[src/rtl/msrv32_pkg.sv]
// Shared definitions for the msrv32 ALU sharing logic: ALU opcodes and arbiter state encoding.
package msrv32_pkg;

  localparam logic [3:0] ALU_ADD  = 4'b0000;
  localparam logic [3:0] ALU_SUB  = 4'b1000;
  localparam logic [3:0] ALU_SLT  = 4'b0010;
  localparam logic [3:0] ALU_SLTU = 4'b0011;
  localparam logic [3:0] ALU_AND  = 4'b0111;
  localparam logic [3:0] ALU_OR   = 4'b0110;
  localparam logic [3:0] ALU_XOR  = 4'b0100;
  localparam logic [3:0] ALU_SLL  = 4'b0001;
  localparam logic [3:0] ALU_SRL  = 4'b0101;
  localparam logic [3:0] ALU_SRA  = 4'b1101;

  // 2'd3 is unused; the arbiter FSM falls back to IDLE from it
  typedef enum logic [1:0] {
    ST_IDLE = 2'd0,
    ST_EXEC = 2'd1,
    ST_RESP = 2'd2
  } arb_state_e;

endpackage

[src/rtl/msrv32_rr_arbiter2.sv]
// Two-input round-robin grant; pri names the requester that wins a tie.
module msrv32_rr_arbiter2 (
  input  logic [1:0] req,
  input  logic       pri,
  input  logic       enable,
  output logic [1:0] gnt
);

  assign gnt[0] = enable & req[0] & (~req[1] | ~pri);
  assign gnt[1] = enable & req[1] & (~req[0] |  pri);

endmodule

[src/rtl/msrv32_alu_arbiter.sv]
// Shares one combinational ALU between two requesters, with registered operands
// and a valid/ready result return to the owning requester.
//
//   state | meaning
//   IDLE  | waiting for a request, grant is live
//   EXEC  | ALU evaluating the registered operands
//   RESP  | result held for the owner until it is consumed
module msrv32_alu_arbiter
  import msrv32_pkg::*;
#(
  parameter int WIDTH = 32,
  parameter int OPC_W = 4
) (
  input  logic             ms_riscv32_mp_clk_in,
  input  logic             ms_riscv32_mp_rst_in,
  input  logic             req0_valid_in,
  input  logic [WIDTH-1:0] req0_op_1_in,
  input  logic [WIDTH-1:0] req0_op_2_in,
  input  logic [OPC_W-1:0] req0_opcode_in,
  output logic             req0_ready_out,
  input  logic             req1_valid_in,
  input  logic [WIDTH-1:0] req1_op_1_in,
  input  logic [WIDTH-1:0] req1_op_2_in,
  input  logic [OPC_W-1:0] req1_opcode_in,
  output logic             req1_ready_out,
  output logic             rsp0_valid_out,
  output logic [WIDTH-1:0] rsp0_result_out,
  input  logic             rsp0_ready_in,
  output logic             rsp1_valid_out,
  output logic [WIDTH-1:0] rsp1_result_out,
  input  logic             rsp1_ready_in,
  output logic [WIDTH-1:0] alu_op_1_out,
  output logic [WIDTH-1:0] alu_op_2_out,
  output logic [OPC_W-1:0] alu_opcode_out,
  input  logic [WIDTH-1:0] alu_result_in,
  output logic             busy_out,
  output logic             owner_out
);

  arb_state_e state;
  logic       pri;
  logic [1:0] gnt;
  logic       rsp_done;

  msrv32_rr_arbiter2 u_rr (
    .req    ({req1_valid_in, req0_valid_in}),
    .pri    (pri),
    .enable (state == ST_IDLE),
    .gnt    (gnt)
  );

  assign req0_ready_out = gnt[0];
  assign req1_ready_out = gnt[1];
  assign busy_out       = (state != ST_IDLE);

  // the non-owner's ready is deliberately ignored
  assign rsp_done = owner_out ? (rsp1_valid_out & rsp1_ready_in)
                              : (rsp0_valid_out & rsp0_ready_in);

  always_ff @(posedge ms_riscv32_mp_clk_in or posedge ms_riscv32_mp_rst_in) begin
    if (ms_riscv32_mp_rst_in) begin
      state           <= ST_IDLE;
      pri             <= 1'b0;
      owner_out       <= 1'b0;
      alu_op_1_out    <= '0;
      alu_op_2_out    <= '0;
      alu_opcode_out  <= '0;
      rsp0_valid_out  <= 1'b0;
      rsp1_valid_out  <= 1'b0;
      rsp0_result_out <= '0;
      rsp1_result_out <= '0;
    end else begin
      case (state)
        ST_IDLE: begin
          if (gnt[0]) begin
            alu_op_1_out   <= req0_op_1_in;
            alu_op_2_out   <= req0_op_2_in;
            alu_opcode_out <= req0_opcode_in;
            owner_out      <= 1'b0;
            pri            <= 1'b1;
            state          <= ST_EXEC;
          end else if (gnt[1]) begin
            alu_op_1_out   <= req1_op_1_in;
            alu_op_2_out   <= req1_op_2_in;
            alu_opcode_out <= req1_opcode_in;
            owner_out      <= 1'b1;
            pri            <= 1'b0;
            state          <= ST_EXEC;
          end
        end
        ST_EXEC: begin
          if (owner_out) begin
            rsp1_result_out <= alu_result_in;
            rsp1_valid_out  <= 1'b1;
          end else begin
            rsp0_result_out <= alu_result_in;
            rsp0_valid_out  <= 1'b1;
          end
          state <= ST_RESP;
        end
        ST_RESP: begin
          if (rsp_done) begin
            rsp0_valid_out <= 1'b0;
            rsp1_valid_out <= 1'b0;
            state          <= ST_IDLE;
          end
        end
        default: begin
          rsp0_valid_out <= 1'b0;
          rsp1_valid_out <= 1'b0;
          state          <= ST_IDLE;
        end
      endcase
    end
  end

endmodule
[config.mk]
export PLATFORM = asap7
export DESIGN_NAME = msrv32_alu_arbiter
export DESIGN_NICKNAME = d
export VERILOG_FILES = /design/src/rtl/msrv32_pkg.sv /design/src/rtl/msrv32_rr_arbiter2.sv /design/src/rtl/msrv32_alu_arbiter.sv
export SDC_FILE = /design/constraint.sdc
export NUM_CORES = 1
export LEC_CHECK = 0
export BUFFER_PORTS_ARGS = -buffer_cell BUFx2_ASAP7_75t_R
export CAP_MARGIN = 20
export CORE_ASPECT_RATIO = 0.9
export CORE_UTILIZATION = 47
export CORNER = WC
export CTS_CLUSTER_DIAMETER = 20
export DETAILED_ROUTE_END_ITERATION = 6
export PLACE_DENSITY = 0.77
export RECOVER_POWER = 50
export SLEW_MARGIN = 10
export SYNTH_ARGS = -nofsm -noshare
export SYNTH_HDL_FRONTEND = slang
export SYNTH_HIERARCHICAL = 1
export SYNTH_MINIMUM_KEEP_SIZE = 0
export SYNTH_SLANG_ARGS = --single-unit
[constraint.sdc]
# times in ps, capacitances in fF
create_clock -name ms_riscv32_mp_clk_in -period 1090 [get_ports ms_riscv32_mp_clk_in]
set_input_delay 54.5 -clock ms_riscv32_mp_clk_in [delete_from_list [all_inputs] [get_ports ms_riscv32_mp_clk_in]]
set_output_delay 54.5 -clock ms_riscv32_mp_clk_in [all_outputs]
set_load 5 [all_outputs]
[asap7_excerpts/config.mk]
# Some lines of asap7/config.mk
# A value set with ?= is a default, which the design's own settings replace.
export DONT_USE_CELLS          = *x1p*_ASAP7* *xp*_ASAP7*
export DONT_USE_CELLS          += SDF* ICG*
export IO_PLACER_H             ?= M4
export IO_PLACER_V             ?= M5
export PLACE_DENSITY ?= 0.60
export MIN_ROUTING_LAYER       ?= M2
export MIN_CLK_ROUTING_LAYER   ?= M4
export MAX_ROUTING_LAYER       ?= M7
[asap7_excerpts/tech.lef]
# Some lines of asap7/lef/asap7_tech_1x_201209.lef
LAYER M1
  TYPE ROUTING ;
  DIRECTION VERTICAL ;
  PITCH 0.036 ;
  WIDTH 0.018 ;
END M1
LAYER M2
  TYPE ROUTING ;
  DIRECTION HORIZONTAL ;
  WIDTH 0.018 ;
  PITCH 0.045 0.036 ;
END M2
LAYER M3
  TYPE ROUTING ;
  DIRECTION VERTICAL ;
  PITCH 0.036 ;
  WIDTH 0.018 ;
END M3
LAYER M4
  TYPE ROUTING ;
  DIRECTION HORIZONTAL ;
  PITCH 0.048 ;
  WIDTH 0.024 ;
END M4
LAYER M5
  TYPE ROUTING ;
  DIRECTION VERTICAL ;
  PITCH 0.048 ;
  WIDTH 0.024 ;
END M5
LAYER M6
  TYPE ROUTING ;
  DIRECTION HORIZONTAL ;
  PITCH 0.064 ;
  WIDTH 0.032 ;
END M6
LAYER M7
  TYPE ROUTING ;
  DIRECTION VERTICAL ;
  PITCH 0.064 ;
  WIDTH 0.032 ;
  TYPE ROUTING ;
  DIRECTION VERTICAL ;
END M7
# Some lines of asap7/lef/asap7sc7p5t_28_R_1x_220121a.lef
SITE asap7sc7p5t
  CLASS CORE ;
  SIZE 0.054 BY 0.270 ;
END asap7sc7p5t
[asap7_excerpts/setRC.tcl]
# Some lines of asap7/setRC.tcl
# Resistance in kohm and capacitance in fF, per um of wire. Final timing uses extracted values instead.
set_layer_rc -layer M2 -resistance 4.62311E-02 -capacitance 1.84542E-01
set_layer_rc -layer M3 -resistance 3.63251E-02 -capacitance 1.53955E-01
set_layer_rc -layer M4 -resistance 2.03083E-02 -capacitance 1.89434E-01
set_layer_rc -layer M5 -resistance 1.93005E-02 -capacitance 1.71593E-01
set_layer_rc -layer M6 -resistance 1.18619E-02 -capacitance 1.76146E-01
set_layer_rc -layer M7 -resistance 1.25311E-02 -capacitance 1.47030E-01
set_wire_rc -signal -resistance 3.23151E-02 -capacitance 1.73323E-01
set_wire_rc -clock -resistance 5.13971E-02 -capacitance 1.44549E-01
[asap7_excerpts/cells.lib]
/* An excerpt, not the whole library; the values are those that the flow read. It holds, for a
   selection of cell families, the type with the most instances after synthesis of run 1. It also
   covers part of the worst setup path after synthesis of run 1. Some of that path's arcs have their
   delay table, with only the index points near the path's slews and loads. Of an arc's conditions,
   only those that set its delay on the path are kept. Units and nominal conditions, the same in
   each file, are given once. Everything else is left out. */
/* asap7/lib/NLDM/asap7sc7p5t_AO_RVT_SS_nldm_211120.lib.gz */
library (asap7sc7p5t_AO_RVT_SS_nldm_211120) {
  delay_model : table_lookup;
  capacitive_load_unit (1,ff);
  leakage_power_unit : "1pW";
  time_unit : "1ps";
  voltage_unit : "1V";
  input_threshold_pct_fall : 50;
  input_threshold_pct_rise : 50;
  nom_temperature : 100;
  nom_voltage : 0.63;
  output_threshold_pct_fall : 50;
  output_threshold_pct_rise : 50;
  slew_lower_threshold_pct_fall : 10;
  slew_lower_threshold_pct_rise : 10;
  slew_upper_threshold_pct_fall : 90;
  slew_upper_threshold_pct_rise : 90;
  operating_conditions (PVT_0P63V_100C) {
    process : 1;
    temperature : 100;
    voltage : 0.63;
  }
  lu_table_template (delay_template_7x7_x1) {
    variable_1 : input_net_transition;
    variable_2 : total_output_net_capacitance;
  }
  cell (AOI21x1_ASAP7_75t_R) {
    area : 0.11664;
    leakage_power () {
      value : 1808.77;
    }
    pin (Y) {
      direction : output;
      function : "(!A1 * !B) + (!A2 * !B)";
      timing () {
        related_pin : "B";
        timing_sense : negative_unate;
        timing_type : combinational;
        when : "(A1 * !A2)";
        cell_rise (delay_template_7x7_x1) {
          index_1 ("20, 40");
          index_2 ("0.36, 0.72");
          values ( \
            "17.0664, 19.4792", \
            "21.4104, 24.5949" \
          );
        }
      }
    }
    pin (A1) {
      direction : input;
      capacitance : 1.02945;
    }
    pin (A2) {
      direction : input;
      capacitance : 0.885352;
    }
    pin (B) {
      direction : input;
      capacitance : 1.06635;
    }
  }
}
/* asap7/lib/NLDM/asap7sc7p5t_INVBUF_RVT_SS_nldm_220122.lib.gz */
library (asap7sc7p5t_INVBUF_RVT_SS_nldm_211120) {
  lu_table_template (delay_template_7x7_x1) {
    variable_1 : input_net_transition;
    variable_2 : total_output_net_capacitance;
  }
  cell (BUFx3_ASAP7_75t_R) {
    area : 0.08748;
    pin (Y) {
      direction : output;
      function : "A";
      timing () {
        related_pin : "A";
        timing_sense : positive_unate;
        timing_type : combinational;
        cell_rise (delay_template_7x7_x1) {
          index_1 ("20, 40");
          index_2 ("2.88, 5.76");
          values ( \
            "30.8771, 37.5719", \
            "37.6256, 44.2903" \
          );
        }
      }
    }
    pin (A) {
      direction : input;
      capacitance : 0.587707;
    }
  }
  cell (INVx1_ASAP7_75t_R) {
    area : 0.04374;
    leakage_power () {
      value : 707.158;
    }
    pin (Y) {
      direction : output;
      function : "!A";
    }
    pin (A) {
      direction : input;
      capacitance : 0.578766;
    }
  }
}
/* asap7/lib/NLDM/asap7sc7p5t_OA_RVT_SS_nldm_211120.lib.gz */
library (asap7sc7p5t_OA_RVT_SS_nldm_211120) {
  lu_table_template (delay_template_7x7_x1) {
    variable_1 : input_net_transition;
    variable_2 : total_output_net_capacitance;
  }
  cell (OA211x2_ASAP7_75t_R) {
    area : 0.11664;
    pin (Y) {
      direction : output;
      function : "(A1 * B * C) + (A2 * B * C)";
      timing () {
        related_pin : "C";
        timing_sense : positive_unate;
        timing_type : combinational;
        when : "(A1 * A2 * B)";
        cell_fall (delay_template_7x7_x1) {
          index_1 ("10, 20");
          index_2 ("1.44, 2.88");
          values ( \
            "56.8892, 63.1709", \
            "60.2558, 66.5479" \
          );
        }
      }
    }
    pin (A1) {
      direction : input;
      capacitance : 0.452518;
    }
    pin (A2) {
      direction : input;
      capacitance : 0.481403;
    }
    pin (B) {
      direction : input;
      capacitance : 0.364942;
    }
    pin (C) {
      direction : input;
      capacitance : 0.375156;
    }
  }
}
/* asap7/lib/NLDM/asap7sc7p5t_SEQ_RVT_SS_nldm_220123.lib */
library (asap7sc7p5t_SEQ_RVT_SS_nldm_220123) {
  lu_table_template (delay_template_7x7) {
    variable_1 : input_net_transition;
    variable_2 : total_output_net_capacitance;
  }
  cell (DFFASRHQNx1_ASAP7_75t_R) {
    area : 0.37908;
    leakage_power () {
      value : 4004.39;
    }
    pin (QN) {
      direction : output;
      function : "IQN";
      timing () {
        related_pin : "CLK";
        timing_sense : non_unate;
        timing_type : rising_edge;
        cell_rise (delay_template_7x7) {
          index_1 ("5, 10");
          index_2 ("0.72, 1.44");
          values ( \
            "75.4111, 83.5419", \
            "77.2531, 85.3986" \
          );
        }
      }
    }
    pin (CLK) {
      direction : input;
      capacitance : 0.433982;
    }
    pin (D) {
      direction : input;
      capacitance : 0.527811;
    }
    pin (RESETN) {
      direction : input;
      capacitance : 0.704025;
    }
    pin (SETN) {
      direction : input;
      capacitance : 1.02641;
    }
    ff (IQN,IQNN) {
      clear : "!SETN";
      clocked_on : "CLK";
      next_state : "!D";
      preset : "!RESETN";
    }
  }
}
/* asap7/lib/NLDM/asap7sc7p5t_SIMPLE_RVT_SS_nldm_211120.lib.gz */
library (asap7sc7p5t_SIMPLE_RVT_SS_nldm_211120) {
  lu_table_template (delay_template_7x7_x1) {
    variable_1 : input_net_transition;
    variable_2 : total_output_net_capacitance;
  }
  cell (AND3x1_ASAP7_75t_R) {
    area : 0.08748;
    pin (Y) {
      direction : output;
      function : "(A * B * C)";
      timing () {
        related_pin : "B";
        timing_sense : positive_unate;
        timing_type : combinational;
        cell_rise (delay_template_7x7_x1) {
          index_1 ("10, 20");
          index_2 ("2.88, 5.76, 11.52");
          values ( \
            "51.0762, 70.0418, 107.052", \
            "53.491, 72.458, 109.476" \
          );
        }
      }
    }
    pin (A) {
      direction : input;
      capacitance : 0.548668;
    }
    pin (B) {
      direction : input;
      capacitance : 0.511133;
    }
    pin (C) {
      direction : input;
      capacitance : 0.510343;
    }
  }
  cell (NAND2x1_ASAP7_75t_R) {
    area : 0.08748;
    leakage_power () {
      value : 1019.9;
    }
    pin (Y) {
      direction : output;
      function : "(!A) + (!B)";
      timing () {
        related_pin : "A";
        timing_sense : negative_unate;
        timing_type : combinational;
        cell_fall (delay_template_7x7_x1) {
          index_1 ("40, 80, 160");
          index_2 ("0.72, 1.44");
          values ( \
            "18.3263, 22.4295", \
            "23.3257, 28.7459", \
            "28.8695, 36.6375" \
          );
        }
      }
    }
    pin (A) {
      direction : input;
      capacitance : 0.924899;
    }
    pin (B) {
      direction : input;
      capacitance : 0.924444;
    }
  }
}
==> The excerpt's cells in the synthesized netlist of run 1 <==
{ "synth_cell_usage": {"columns": ["cell_type", "n", "area_um2"], "rows": [
  ["INVx1", 242, 10.585],
  ["DFFASRHQNx1", 138, 52.313],
  ["AOI21x1", 100, 11.664],
  ["NAND2x1", 71, 6.211],
  ["OA211x2", 70, 8.165],
  ["BUFx3", 8, 0.700],
  ["AND3x1", 2, 0.175],
  ["types not in the excerpt (15)", 164, 15.338],
  ["all cells", 795, 105.151]
]} }

==> Worst setup path after synthesis of run 1, arc by arc <==
Ideal clock, no wire load.
{ "synth_launch": {"path_type": "register to register", "launch_clk_at_ps": 0.0} }
{ "synth_path_arcs": {"columns": ["cell_type", "arc", "edges", "input_slew_ps", "load_cap_fF", "arc_delay_ps", "out_arrival_ps"], "rows": [
  ["DFFASRHQNx1", "CLK to QN", "rise to rise", 0.0, 0.59, 72.1, 72.1],
  ["BUFx3", "A to Y", "rise to rise", 27.8, 5.44, 39.5, 111.5],
  ["AND2x4", "B to Y", "rise to rise", 32.1, 2.62, 34.9, 146.5],
  ["AND3x1", "B to Y", "rise to rise", 17.8, 7.55, 83.4, 229.9],
  ["BUFx2", "A to Y", "rise to rise", 113.5, 5.06, 65.8, 295.7],
  ["BUFx2", "A to Y", "rise to rise", 44.0, 9.25, 64.0, 359.7],
  ["NAND2x1", "A to Y", "rise to fall", 70.9, 0.37, 19.7, 379.4],
  ["OA211x2", "C to Y", "fall to fall", 16.3, 1.06, 57.4, 436.8],
  ["AOI21x1", "B to Y", "fall to rise", 22.6, 0.53, 18.8, 455.6]
]} }
{ "synth_capture": {"t_arrival_ps": 455.6, "required_time_ps": 1052.1, "slack_ps": 596.6} }

==> results.toml, run 1 <==
[place]
post-place-cells = 1297
dp_hpwl_mm = 1.86
finalWeightedCongestion = 0.566
buffer_ports.inserted = 311

[synth]
synth_cell_types = 22
synth_sequential_area_ratio_pct = 49.8
synth_seq_cells = 138
mappedNetlistArea_sq_um = 105
post_synth.cell_area_avg_sq_um = 0.132
syn-instance-count = 795
ys_warn_count = 33

[worst_setup_path]
cp.arrival_ps = 807
cp_max_fo = 87
required_ps = 1229
crit_type = "input port to async pin"
crit_path_end_kind = "async pin"
critPathLaunchType = "input port"

[floorplanning]
placement_rows = 52
die_area_sq_um = 288
die_x_microns = 17.8
floorplan.io_pins = 312
core_footprint_sq_um = 221
floorplan.initialDensity_pct = 47.7
die-height_microns = 16.2

[route]
finalWirelength_mm = 2.62
route.vias.total = 9123
m3RoutedLength_mm = 1.20
wl_m4_microns = 434
route.detailed.vias_per_inst = 6.15
first_pass_iters = 4
drc = 0
wirelength_m2_microns = 840
drt-wirelength-per-cell_microns = 1.76
antenna_left = 0
drt_iter0_drc = 211

[global_route]
grt_overflow_total = 0
grt_first_pass_wirelength_mm = 4.14
grt_max_degree = 102
track_usage_pct = 10.9
first_global_vias = 8653

[layout]
layout-drive-gt1-share_pct = 44.9
layout.core_utilization_pct = 68.1
antennaDiodeCount = 0
layout.cells.non_filler = 1483
multiInputGateArea_sq_um = 37.6
fillers = 1114
layout.nets = 1540
seqCellArea_sq_um = 52.3
area_growth_pct = 43.0

[power_and_ir_drop]
irDropWorstVdd_v = 0.00248
pwr_density_cell_nw_per_um2 = 5470
total_leakage_power_nw = 1490

[clock_tree]
total_clock_buffers_created_by_cts = 17
cts-root-to-sink-buffers = 2
worst_skew_pair.late_latency_ps = 121
cts_tree = "done"
htree_num_levels = 4
clock_sink_count = 138
cts_repair_resize_count = 0
clk_pin_slew_ps = 25
cts_root_buf = "BUFx4"

[timing]
timing.final.crit_share_pct = 61.4
total_of_endpoints_with_negative_setup_slack_in_the_final_report = 0
clock.fmax_mhz = 1500
hold_viol_final = 0
setup_tns_ps = 0
timing.final.crit_period_ps = 669
timing_worst_slew_pin_value_ps = 687
relSlewSlack_pct = -115
grt_setup_unrepaired = "false"
final.setup_skew_ps = 7.38
final-max-slew-violation-count = 141

[outcome]
failed_checks = "max-slew violations"
run_status = "complete, but fails checks"

[min_path]
min-delay-path-class = "input port to flip-flop"

[run]
maxCapViolCount = 0
-- synthesized netlist by cell type --
| master | count | area, sq um |
|---|---|---|
| AND4x1 | 32 | 3.27 |
| OA211x2 | 70 | 8.16 |
| OR2x2 | 3 | 0.262 |
| AO32x1 | 1 | 0.117 |
| AO22x1 | 2 | 0.262 |
| BUFx2 | 49 | 3.57 |
| AOI21x1 | 100 | 11.7 |
| OAI21x1 | 1 | 0.117 |
| BUFx3 | 8 | 0.700 |
| OR3x1 | 1 | 0.0875 |
| NAND2x1 | 71 | 6.21 |
| TIEHIx1 | 1 | 0.0437 |
| BUFx4f | 1 | 0.117 |
| OA21x2 | 36 | 3.67 |
| AND2x4 | 1 | 0.146 |
| INVx4 | 1 | 0.0875 |
| BUFx6f | 1 | 0.146 |
| OR4x1 | 32 | 3.27 |
| AO21x1 | 2 | 0.175 |
| DFFASRHQNx1 | 138 | 52.3 |
| AND3x1 | 2 | 0.175 |
| INVx1 | 242 | 10.6 |
-- critical path: stages --
cell and delay (ps):
BUFx2 24, BUFx2 27, BUFx2 27, INVx1 276
BUFx2 342
-- sequential cells by signal, summed over array words and instances, names as in the netlist --
register         flops
rsp0_valid_out       1
pri                  1
alu_op_2_out        32
rsp1_valid_out       1
rsp1_result_out     32
state                2
alu_opcode_out       4
rsp0_result_out     32
owner_out            1
alu_op_1_out        32
-- per-stage QoR --
step | total power, mW | setup slack [ps] | cell area, sq um | hold slack, ps
after CTS | 0.820 | 375 | 149 | 0.0165
after global placement | 0.673 | 472 | 133 | 82.8
after global routing | 0.852 | 353 | 150 | 0.120
after detailed placement | 0.677 | 466 | 133 | 83.9
after floorplan | 0.585 | 378 | 111 | 80.7
final | 0.823 | 421 | 150 | 3.55
-- area by class of cell --
class,instances,area share [%]
Tap cell,104,2.02
Sequential cell,138,34.8
Clock buffer,22,2.90
Multi-Input combinational cell,354,25.0
Clock inverter,10,0.766
Timing Repair Buffer,474,23.4
Inverter,243,7.12
Tie cell,138,4.02
-- placed cells by master (no fill, tap or decap), types with 2 or more instances in the layout --
| master | netlist | routed |
|---|---|---|
| AO21x1 | 2 | 2 |
| BUFx16f | 0 | 2 |
| INVx6 | 0 | 2 |
| OR4x1 | 32 | 32 |
| AOI21x1 | 100 | 100 |
| OA211x2 | 70 | 70 |
| INVx1 | 242 | 240 |
| OA21x2 | 36 | 36 |
| BUFx10 | 0 | 20 |
| NAND2x1 | 71 | 71 |
| BUFx2 | 49 | 470 |
| AND3x1 | 2 | 2 |
| BUFx5 | 0 | 2 |
| DFFASRHQNx1 | 138 | 138 |
| TIEHIx1 | 1 | 138 |
| AND4x1 | 32 | 32 |
| OR2x2 | 3 | 3 |
| INVx3 | 0 | 2 |
| AO22x1 | 2 | 2 |
| INVx4 | 1 | 5 |
| INVx2 | 0 | 2 |
-- cell families after synthesis --
| logic type | synth area share (%) |
|---|---|
| buffers and inverters | 14.5 |
| other | 0.0416 |
| AND/OR/NAND/NOR | 12.8 |
| AO/OA/AOI/OAI | 23.0 |
| flip-flops | 49.8 |
-- path summary, 6_finish.rpt --
kind                                              start                 end  slack [ps]  cells past startpoint
worst max-delay path               ms_riscv32_mp_rst_in  rsp1_result_out[1]         421                      5
worst min-delay path                   alu_result_in[5]  rsp0_result_out[5]           4                      4
worst max register to register                 state[0]  rsp1_result_out[8]         458                      5
worst min register to register         alu_op_1_out[11]    alu_op_1_out[11]          83                      1
max in group ms_riscv32_mp_clk_in              state[0]  rsp1_result_out[8]         458                      5
min in group asynchronous          ms_riscv32_mp_rst_in    alu_op_2_out[17]         166                      4
-- per-layer routing --
layer,track usage [%],vias up,part of all wire [%]
M1,-,3514,-
M2,22.9,4764,32
M3,20.4,681,46
M4,7.24,164,17
M5,3.82,0,5.5
M6,0,0,0
M7,0,-,0
-- power breakdown --
part	total (mW)	switching, mW	internal, mW
clock network	0.118	0.0493	0.0689
logic	0.447	0.269	0.177
registers	0.257	0.0403	0.217
-- what timing repair did --
item,in CTS,in global routing
setup buffers,0,0
hold buffers,143,9
hold endpoints to repair,125,10
Power figures use the tool's default switching activity.
==> run 2, diff against run 1 <==
--- a/config.mk
+++ b/config.mk
@@ -5,14 +5,15 @@
 export SDC_FILE = /design/constraint.sdc
 export NUM_CORES = 1
 export LEC_CHECK = 0
+export ABC_AREA = 1
 export BUFFER_PORTS_ARGS = -buffer_cell BUFx2_ASAP7_75t_R
 export CAP_MARGIN = 20
 export CORE_ASPECT_RATIO = 0.9
-export CORE_UTILIZATION = 47
+export CORE_UTILIZATION = 46
 export CORNER = WC
 export CTS_CLUSTER_DIAMETER = 20
 export DETAILED_ROUTE_END_ITERATION = 6
-export PLACE_DENSITY = 0.77
+export PLACE_DENSITY = 0.78
 export RECOVER_POWER = 50
 export SLEW_MARGIN = 10
 export SYNTH_ARGS = -nofsm -noshare
==> constraint.sdc (replaced) <==
# times in ps, capacitances in fF
create_clock -name ms_riscv32_mp_clk_in -period 570 [get_ports ms_riscv32_mp_clk_in]
set_input_delay 28.5 -clock ms_riscv32_mp_clk_in [delete_from_list [all_inputs] [get_ports ms_riscv32_mp_clk_in]]
set_output_delay 28.5 -clock ms_riscv32_mp_clk_in [all_outputs]
set_load 5 [all_outputs]
==> results.toml, run 2 <==
[outcome]
run_status = "complete, but fails checks"
failed_checks = "max-slew violations"

[timing]
total_of_endpoints_with_negative_setup_slack_in_the_final_report = 0
hold_viol_final = 0
clock.fmax_mhz = 1780
timing_worst_slew_pin_value_ps = 586
relSlewSlack_pct = -83.3
timing.final.crit_share_pct = 98.8
setup_tns_ps = 0
final-max-slew-violation-count = 99
final.setup_skew_ps = 7.62
grt_setup_unrepaired = "true"
timing.final.crit_period_ps = 563
setup_ws_ps = 7.01

[power_and_ir_drop]
pwr_density_cell_nw_per_um2 = 9990
power_report.internal_total_mw = 0.935
total_leakage_power_nw = 1740
pwr-share-clk_pct = 12.6
post-layout-total-power_mw = 1.74
power.switching_mw = 0.804
irDropWorstVdd_v = 0.00566
power.switching_fraction_pct = 46.2
power.sequential.fraction_pct = 26.2
p_comb_share_pct = 61.2

[synth]
synth_cell_types = 19
syn-instance-count = 782
synth_area_leaders = "DFFASRHQNx1 (49%), AOI21x1 (15%), OAI21x1 (7.4%)"
synth_flop_cell = "DFFASRHQNx1"
synth_sequential_area_ratio_pct = 48.7
synth_async_sr_flop_share_pct = 100
synth_seq_cells = 138
yosysMostFrequentCell = "INVx1"
netlist.top_cell.by_area = "DFFASRHQNx1"
synth_common_cells = "INVx1 (171), AOI21x1 (142), DFFASRHQNx1 (138), NOR2x1 (70)"
post_synth.cell_area_avg_sq_um = 0.137
mappedNetlistArea_sq_um = 108
netlist.area_leader.share_pct = 48.7
ys_warn_count = 33

[worst_setup_path]
cp.arrival_ps = 654
critPathLaunchType = "flip-flop"
crit_path_end_kind = "flip-flop"
cp_max_fo = 39
crit_type = "flip-flop to flip-flop"
required_ps = 661

[floorplanning]
die_area_sq_um = 299
core_footprint_sq_um = 230
floorplan.initialDensity_pct = 46.8
die-height_microns = 16.5
die_x_microns = 18.1
floorplan.io_pins = 312
placement_rows = 53

[global_route]
grt_max_degree = 59
grt_overflow_total = 0
grt_first_pass_wirelength_mm = 4.37
first_global_vias = 9294
track_usage_pct = 11.3

[clock_tree]
cts_tree = "done"
cts_root_buf = "BUFx4"
clk_pin_slew_ps = 24
htree_num_levels = 4
total_clock_buffers_created_by_cts = 17
cts-root-to-sink-buffers = 2
worst_skew_pair.late_latency_ps = 124
clock_sink_count = 138

[route]
drc = 0
drt_iter0_drc = 145
m3RoutedLength_mm = 1.59
drt-wirelength-per-cell_microns = 1.75
antenna_left = 0
wl_m4_microns = 440
maxUsedRoutingLayer = "M5"
route.detailed.vias_per_inst = 5.81
finalWirelength_mm = 3.09
first_pass_iters = 4
route.vias.total = 10300
wirelength_m2_microns = 893

[layout]
seqCellArea_sq_um = 52.3
layout-drive-gt1-share_pct = 52.0
layout.core_utilization_pct = 75.9
fillers = 937
area_growth_pct = 62.0
layout.nets = 1821
antennaDiodeCount = 0
final_common_cell = "BUFx2"
layout.cells.non_filler = 1766
mostFrequentLayoutCells = "BUFx2 (740), INVx1 (171), AOI21x1 (142)"
multiInputGateArea_sq_um = 43.8

[place]
post-place-cells = 1316
finalWeightedCongestion = 0.573
dp_hpwl_mm = 1.95
buffer_ports.inserted = 311
preCtsSetupSlack_ps = 47.4

[run]
maxCapViolCount = 0

[min_path]
min-delay-path-class = "input port to flip-flop"
[run 2: cell count changes in the layout (fill, tap and decap cells not counted), moves of 5 or more]
cell	previous run	this run
OAI21x1	1	68
NOR2x2	0	5
OA21x2	36	0
AND2x2	0	68
AND4x1	32	0
BUFx2	470	740
INVx1	240	171
OR4x1	32	0
OA211x2	70	0
AOI21x1	100	142
NOR2x1	0	70
[run 2: cell type report]
| class | count | share of cell area (%) |
|---|---|---|
| Sequential cell | 138 | 30.0 |
| Clock buffer | 19 | 2.14 |
| Inverter | 174 | 4.41 |
| Timing Repair Buffer | 753 | 31.9 |
| Clock inverter | 13 | 1.12 |
| Multi-Input combinational cell | 425 | 25.1 |
| Tie cell | 138 | 3.47 |
| Tap cell | 106 | 1.78 |
[run 2: stage by stage]
| step | cell area, sq um | hold slack [ps] |
|---|---|---|
| after detailed placement | 138 | 64.6 |
| after CTS | 164 | -64.4 |
| after global routing | 174 | 0.552 |
| after global placement | 138 | 64.0 |
| final | 174 | 3.79 |
| after floorplan | 114 | 33.1 |
[run 2: repair_timing]
action	4_1_cts	5_1_grt
hold buffers	271	144
pin swaps	0	0
gates resized for setup	1	2
endpoints found under the setup margin	1	23
hold endpoints to repair	191	115
setup buffers	0	3
[run 2: kinds of logic after synthesis]
kind of cell	after synthesis	synth area share (%)
flops	138	48.7
buf+inv	218	10.6
other cells	1	0.0407
simple gates	215	17.9
compound gates	210	22.8
[run 2: worst max-delay path, cell delays in order, from the launching register on]
cell         delay [ps]
DFFASRHQNx1         120
NAND2x2              32
INVx1                30
NAND2x1              25
NOR2x2               30
NOR2x1               31
NOR2x2               53
BUFx8                84
NOR2x1               40
AOI21x1              24
BUFx2                32
[run 2: routing by layer]
| layer | up-vias | track usage (%) |
|---|---|---|
| M7 | - | 0 |
| M6 | 0 | 0 |
| M5 | 0 | 3.57 |
| M4 | 199 | 5.99 |
| M3 | 816 | 23.0 |
| M2 | 5311 | 23.3 |
| M1 | 3942 | - |
[run 2: worst paths after layout]
check	startpoint	to	slack [ps]	depth (start not counted)
max	state[0]	alu_op_2_out[25]	7	10
min	req0_op_2_in[14]	alu_op_2_out[14]	4	6
max reg2reg	state[0]	alu_op_2_out[25]	7	10
min reg2reg	rsp0_result_out[29]	rsp0_result_out[29]	82	1
max in group asynchronous	ms_riscv32_mp_rst_in	alu_op_2_out[16]	55	6
min in group asynchronous	ms_riscv32_mp_rst_in	rsp1_result_out[19]	142	5
[run 2: power groups by stage]
stage	sequential [mW]	clock [mW]	combinational, mW
floorplan	0.453	0	0.708
finish	0.456	0.219	1.06
detailed placement	0.461	0	0.897
global placement	0.458	0	0.888
global route	0.462	0.228	1.11
CTS	0.456	0.220	0.996
==> run 3, diff against run 2 <==
--- a/config.mk
+++ b/config.mk
@@ -9,11 +9,13 @@
 export BUFFER_PORTS_ARGS = -buffer_cell BUFx2_ASAP7_75t_R
 export CAP_MARGIN = 20
 export CORE_ASPECT_RATIO = 0.9
-export CORE_UTILIZATION = 46
+export CORE_UTILIZATION = 47
 export CORNER = WC
+export CTS_BUF_LIST = BUFx16f_ASAP7_75t_R
 export CTS_CLUSTER_DIAMETER = 20
+export CTS_CLUSTER_SIZE = 40
 export DETAILED_ROUTE_END_ITERATION = 6
-export PLACE_DENSITY = 0.78
+export PLACE_DENSITY = 0.77
 export RECOVER_POWER = 50
 export SLEW_MARGIN = 10
 export SYNTH_ARGS = -nofsm -noshare
==> constraint.sdc (replaced) <==
# times in ps, capacitances in fF
create_clock -name ms_riscv32_mp_clk_in -period 690 [get_ports ms_riscv32_mp_clk_in]
set_input_delay 34.5 -clock ms_riscv32_mp_clk_in [delete_from_list [all_inputs] [get_ports ms_riscv32_mp_clk_in]]
set_output_delay 34.5 -clock ms_riscv32_mp_clk_in [all_outputs]
set_load 5 [all_outputs]
==> results.toml, run 3 (synthesis results as in run 2) <==
[layout]
layout.nets = 1497
antennaDiodeCount = 0
final_common_cell = "BUFx2"
layout.cells.non_filler = 1440
mostFrequentLayoutCells = "BUFx2 (418), INVx1 (170), AOI21x1 (142)"
layout-drive-gt1-share_pct = 40.5
area_growth_pct = 41.6

[route]
drt_iter0_drc = 178
drc = 0
drt-wirelength-per-cell_microns = 1.76
route.detailed.vias_per_inst = 5.96
antenna_left = 0
route.vias.total = 8583
first_pass_iters = 4
finalWirelength_mm = 2.53

[timing]
final.setup_skew_ps = 7.04
clock.fmax_mhz = 1780
timing_worst_slew_pin_value_ps = 416
setup_tns_ps = 0
grt_setup_unrepaired = "false"
setup_ws_ps = 128
timing.final.crit_share_pct = 81.4
total_of_endpoints_with_negative_setup_slack_in_the_final_report = 0
hold_ws_ps = 5.36
relSlewSlack_pct = -30.1
timing.final.crit_period_ps = 562
final-max-slew-violation-count = 63
hold_viol_final = 0

[worst_setup_path]
ff2ff_setup_slack_ps = 128
startpoint = "state[0]"
critPathLaunchType = "flip-flop"
crit_type = "flip-flop to flip-flop"
cp.arrival_ps = 607
rr_startpoint = "state[0]"
worst_setup_path_endpoint = "alu_op_1_out[2]"
terminus_of_the_critical_flop_to_flop_path = "alu_op_1_out[2]"
cp_max_fo = 21
worst_r2r_path_depth = 9
crit_path_end_kind = "flip-flop"
required_ps = 735

[clock_tree]
cts_tree = "done"
total_clock_buffers_created_by_cts = 17
cts-root-to-sink-buffers = 2
clock_sink_count = 138
cts_root_buf = "BUFx16f"
worst_skew_pair.late_latency_ps = 82
clk_pin_slew_ps = 18
cts_repair_resize_count = 0
cts.repair_timing.setup_buffer_count = 0
htree_num_levels = 4

[global_route]
grt_max_degree = 78
first_global_vias = 8385
grt_first_pass_wirelength_mm = 4.07
grt_overflow_total = 0
track_usage_pct = 10.8

[place]
post-place-cells = 1307
dp_hpwl_mm = 1.93
preCtsSetupSlack_ps = 134
buffer_ports.inserted = 311
finalWeightedCongestion = 0.554

[outcome]
failed_checks = "max-slew violations"
run_status = "complete, but fails checks"

[power_and_ir_drop]
total_leakage_power_nw = 1470
irDropWorstVdd_v = 0.00446
pwr_density_cell_nw_per_um2 = 8900

[min_path]
min-delay-path-class = "input port to flip-flop"

[floorplanning]
die_area_sq_um = 293
die_x_microns = 17.9
floorplan.initialDensity_pct = 48.2
core_footprint_sq_um = 223
floorplan.io_pins = 312
die-height_microns = 16.3
placement_rows = 52

[run]
maxCapViolCount = 0
==> run 3: cell types whose count changed in the layout (fill, tap and decap cells not counted), sizes merged <==
cell | before | now
INV | 184 | 186
BUF | 772 | 446
==> run 3: worst min-delay path by stage <==
stage / startpoint / endpoint / slack, ps / cells after the start
after floorplan: alu_result_in[10] / rsp1_result_out[10] / 39 / 2
after global placement: alu_result_in[14] / rsp1_result_out[14] / 70 / 3
after detailed placement: alu_result_in[30] / rsp1_result_out[30] / 70 / 3
after CTS: req0_op_2_in[2] / alu_op_2_out[2] / 3 / 4
after global routing: req0_op_1_in[19] / alu_op_1_out[19] / 5 / 4
final: req0_op_1_in[16] / alu_op_1_out[16] / 5 / 4
==> run 3: layout make-up <==
class / instances / area, sq um
tie cells: 138 / 6.04
clock buffers: 17 / 5.45
clock inverters: 15 / 2.08
well taps: 104 / 3.03
flip-flops and latches: 138 / 52.3
multi-input cells: 425 / 43.8
repair buffers: 429 / 31.8
inverters: 174 / 7.77
fillers: 1144 / 70.7
==> run 3: routing by layer <==
layer | part of all wire [%] | up-vias | track usage, % | routed length [microns]
M1 | - | 3294 | - | -
M2 | 33 | 4441 | 23.1 | 833
M3 | 46 | 658 | 20.2 | 1170
M4 | 14 | 190 | 5.77 | 358
M5 | 6.8 | 0 | 4.14 | 172
M6 | 0 | 0 | 0 | 0
M7 | 0 | - | 0 | 0
==> run 3: timing repair <==
action | 4_1_cts | 5_1_grt
endpoints found under the setup margin | 0 | 0
hold buffers | 100 | 1
endpoints found under the hold margin | 132 | 2
==> run 3: through the flow <==
stage	power [mW]	utilization [%]	cell area (sq um)
after floorplan	0.959	-	114
after global placement	1.11	61.6	137
after detailed placement	1.12	61.6	137
after CTS	1.36	68.3	152
after global routing	1.41	68.3	152
final	1.35	68.3	152
==> run 3: worst max-delay path, cell delays in order, from the launching register on <==
cell         delay [ps]
DFFASRHQNx1         121
NAND2x2              33
INVx1                30
NAND2x1              24
NOR2x2               29
NOR2x1               31
NOR2x2               84
BUFx3                97
NOR2x1               38
AOI21x1              23
==> run 3: report_power, final <==
part | leakage [nW] | switching, mW | total (mW) | internal, mW
combinational | 986 | 0.494 | 0.742 | 0.247
clock | 144 | 0.0939 | 0.236 | 0.142
sequential | 343 | 0.0403 | 0.377 | 0.337
total | 1470 | 0.628 | 1.35 | 0.725
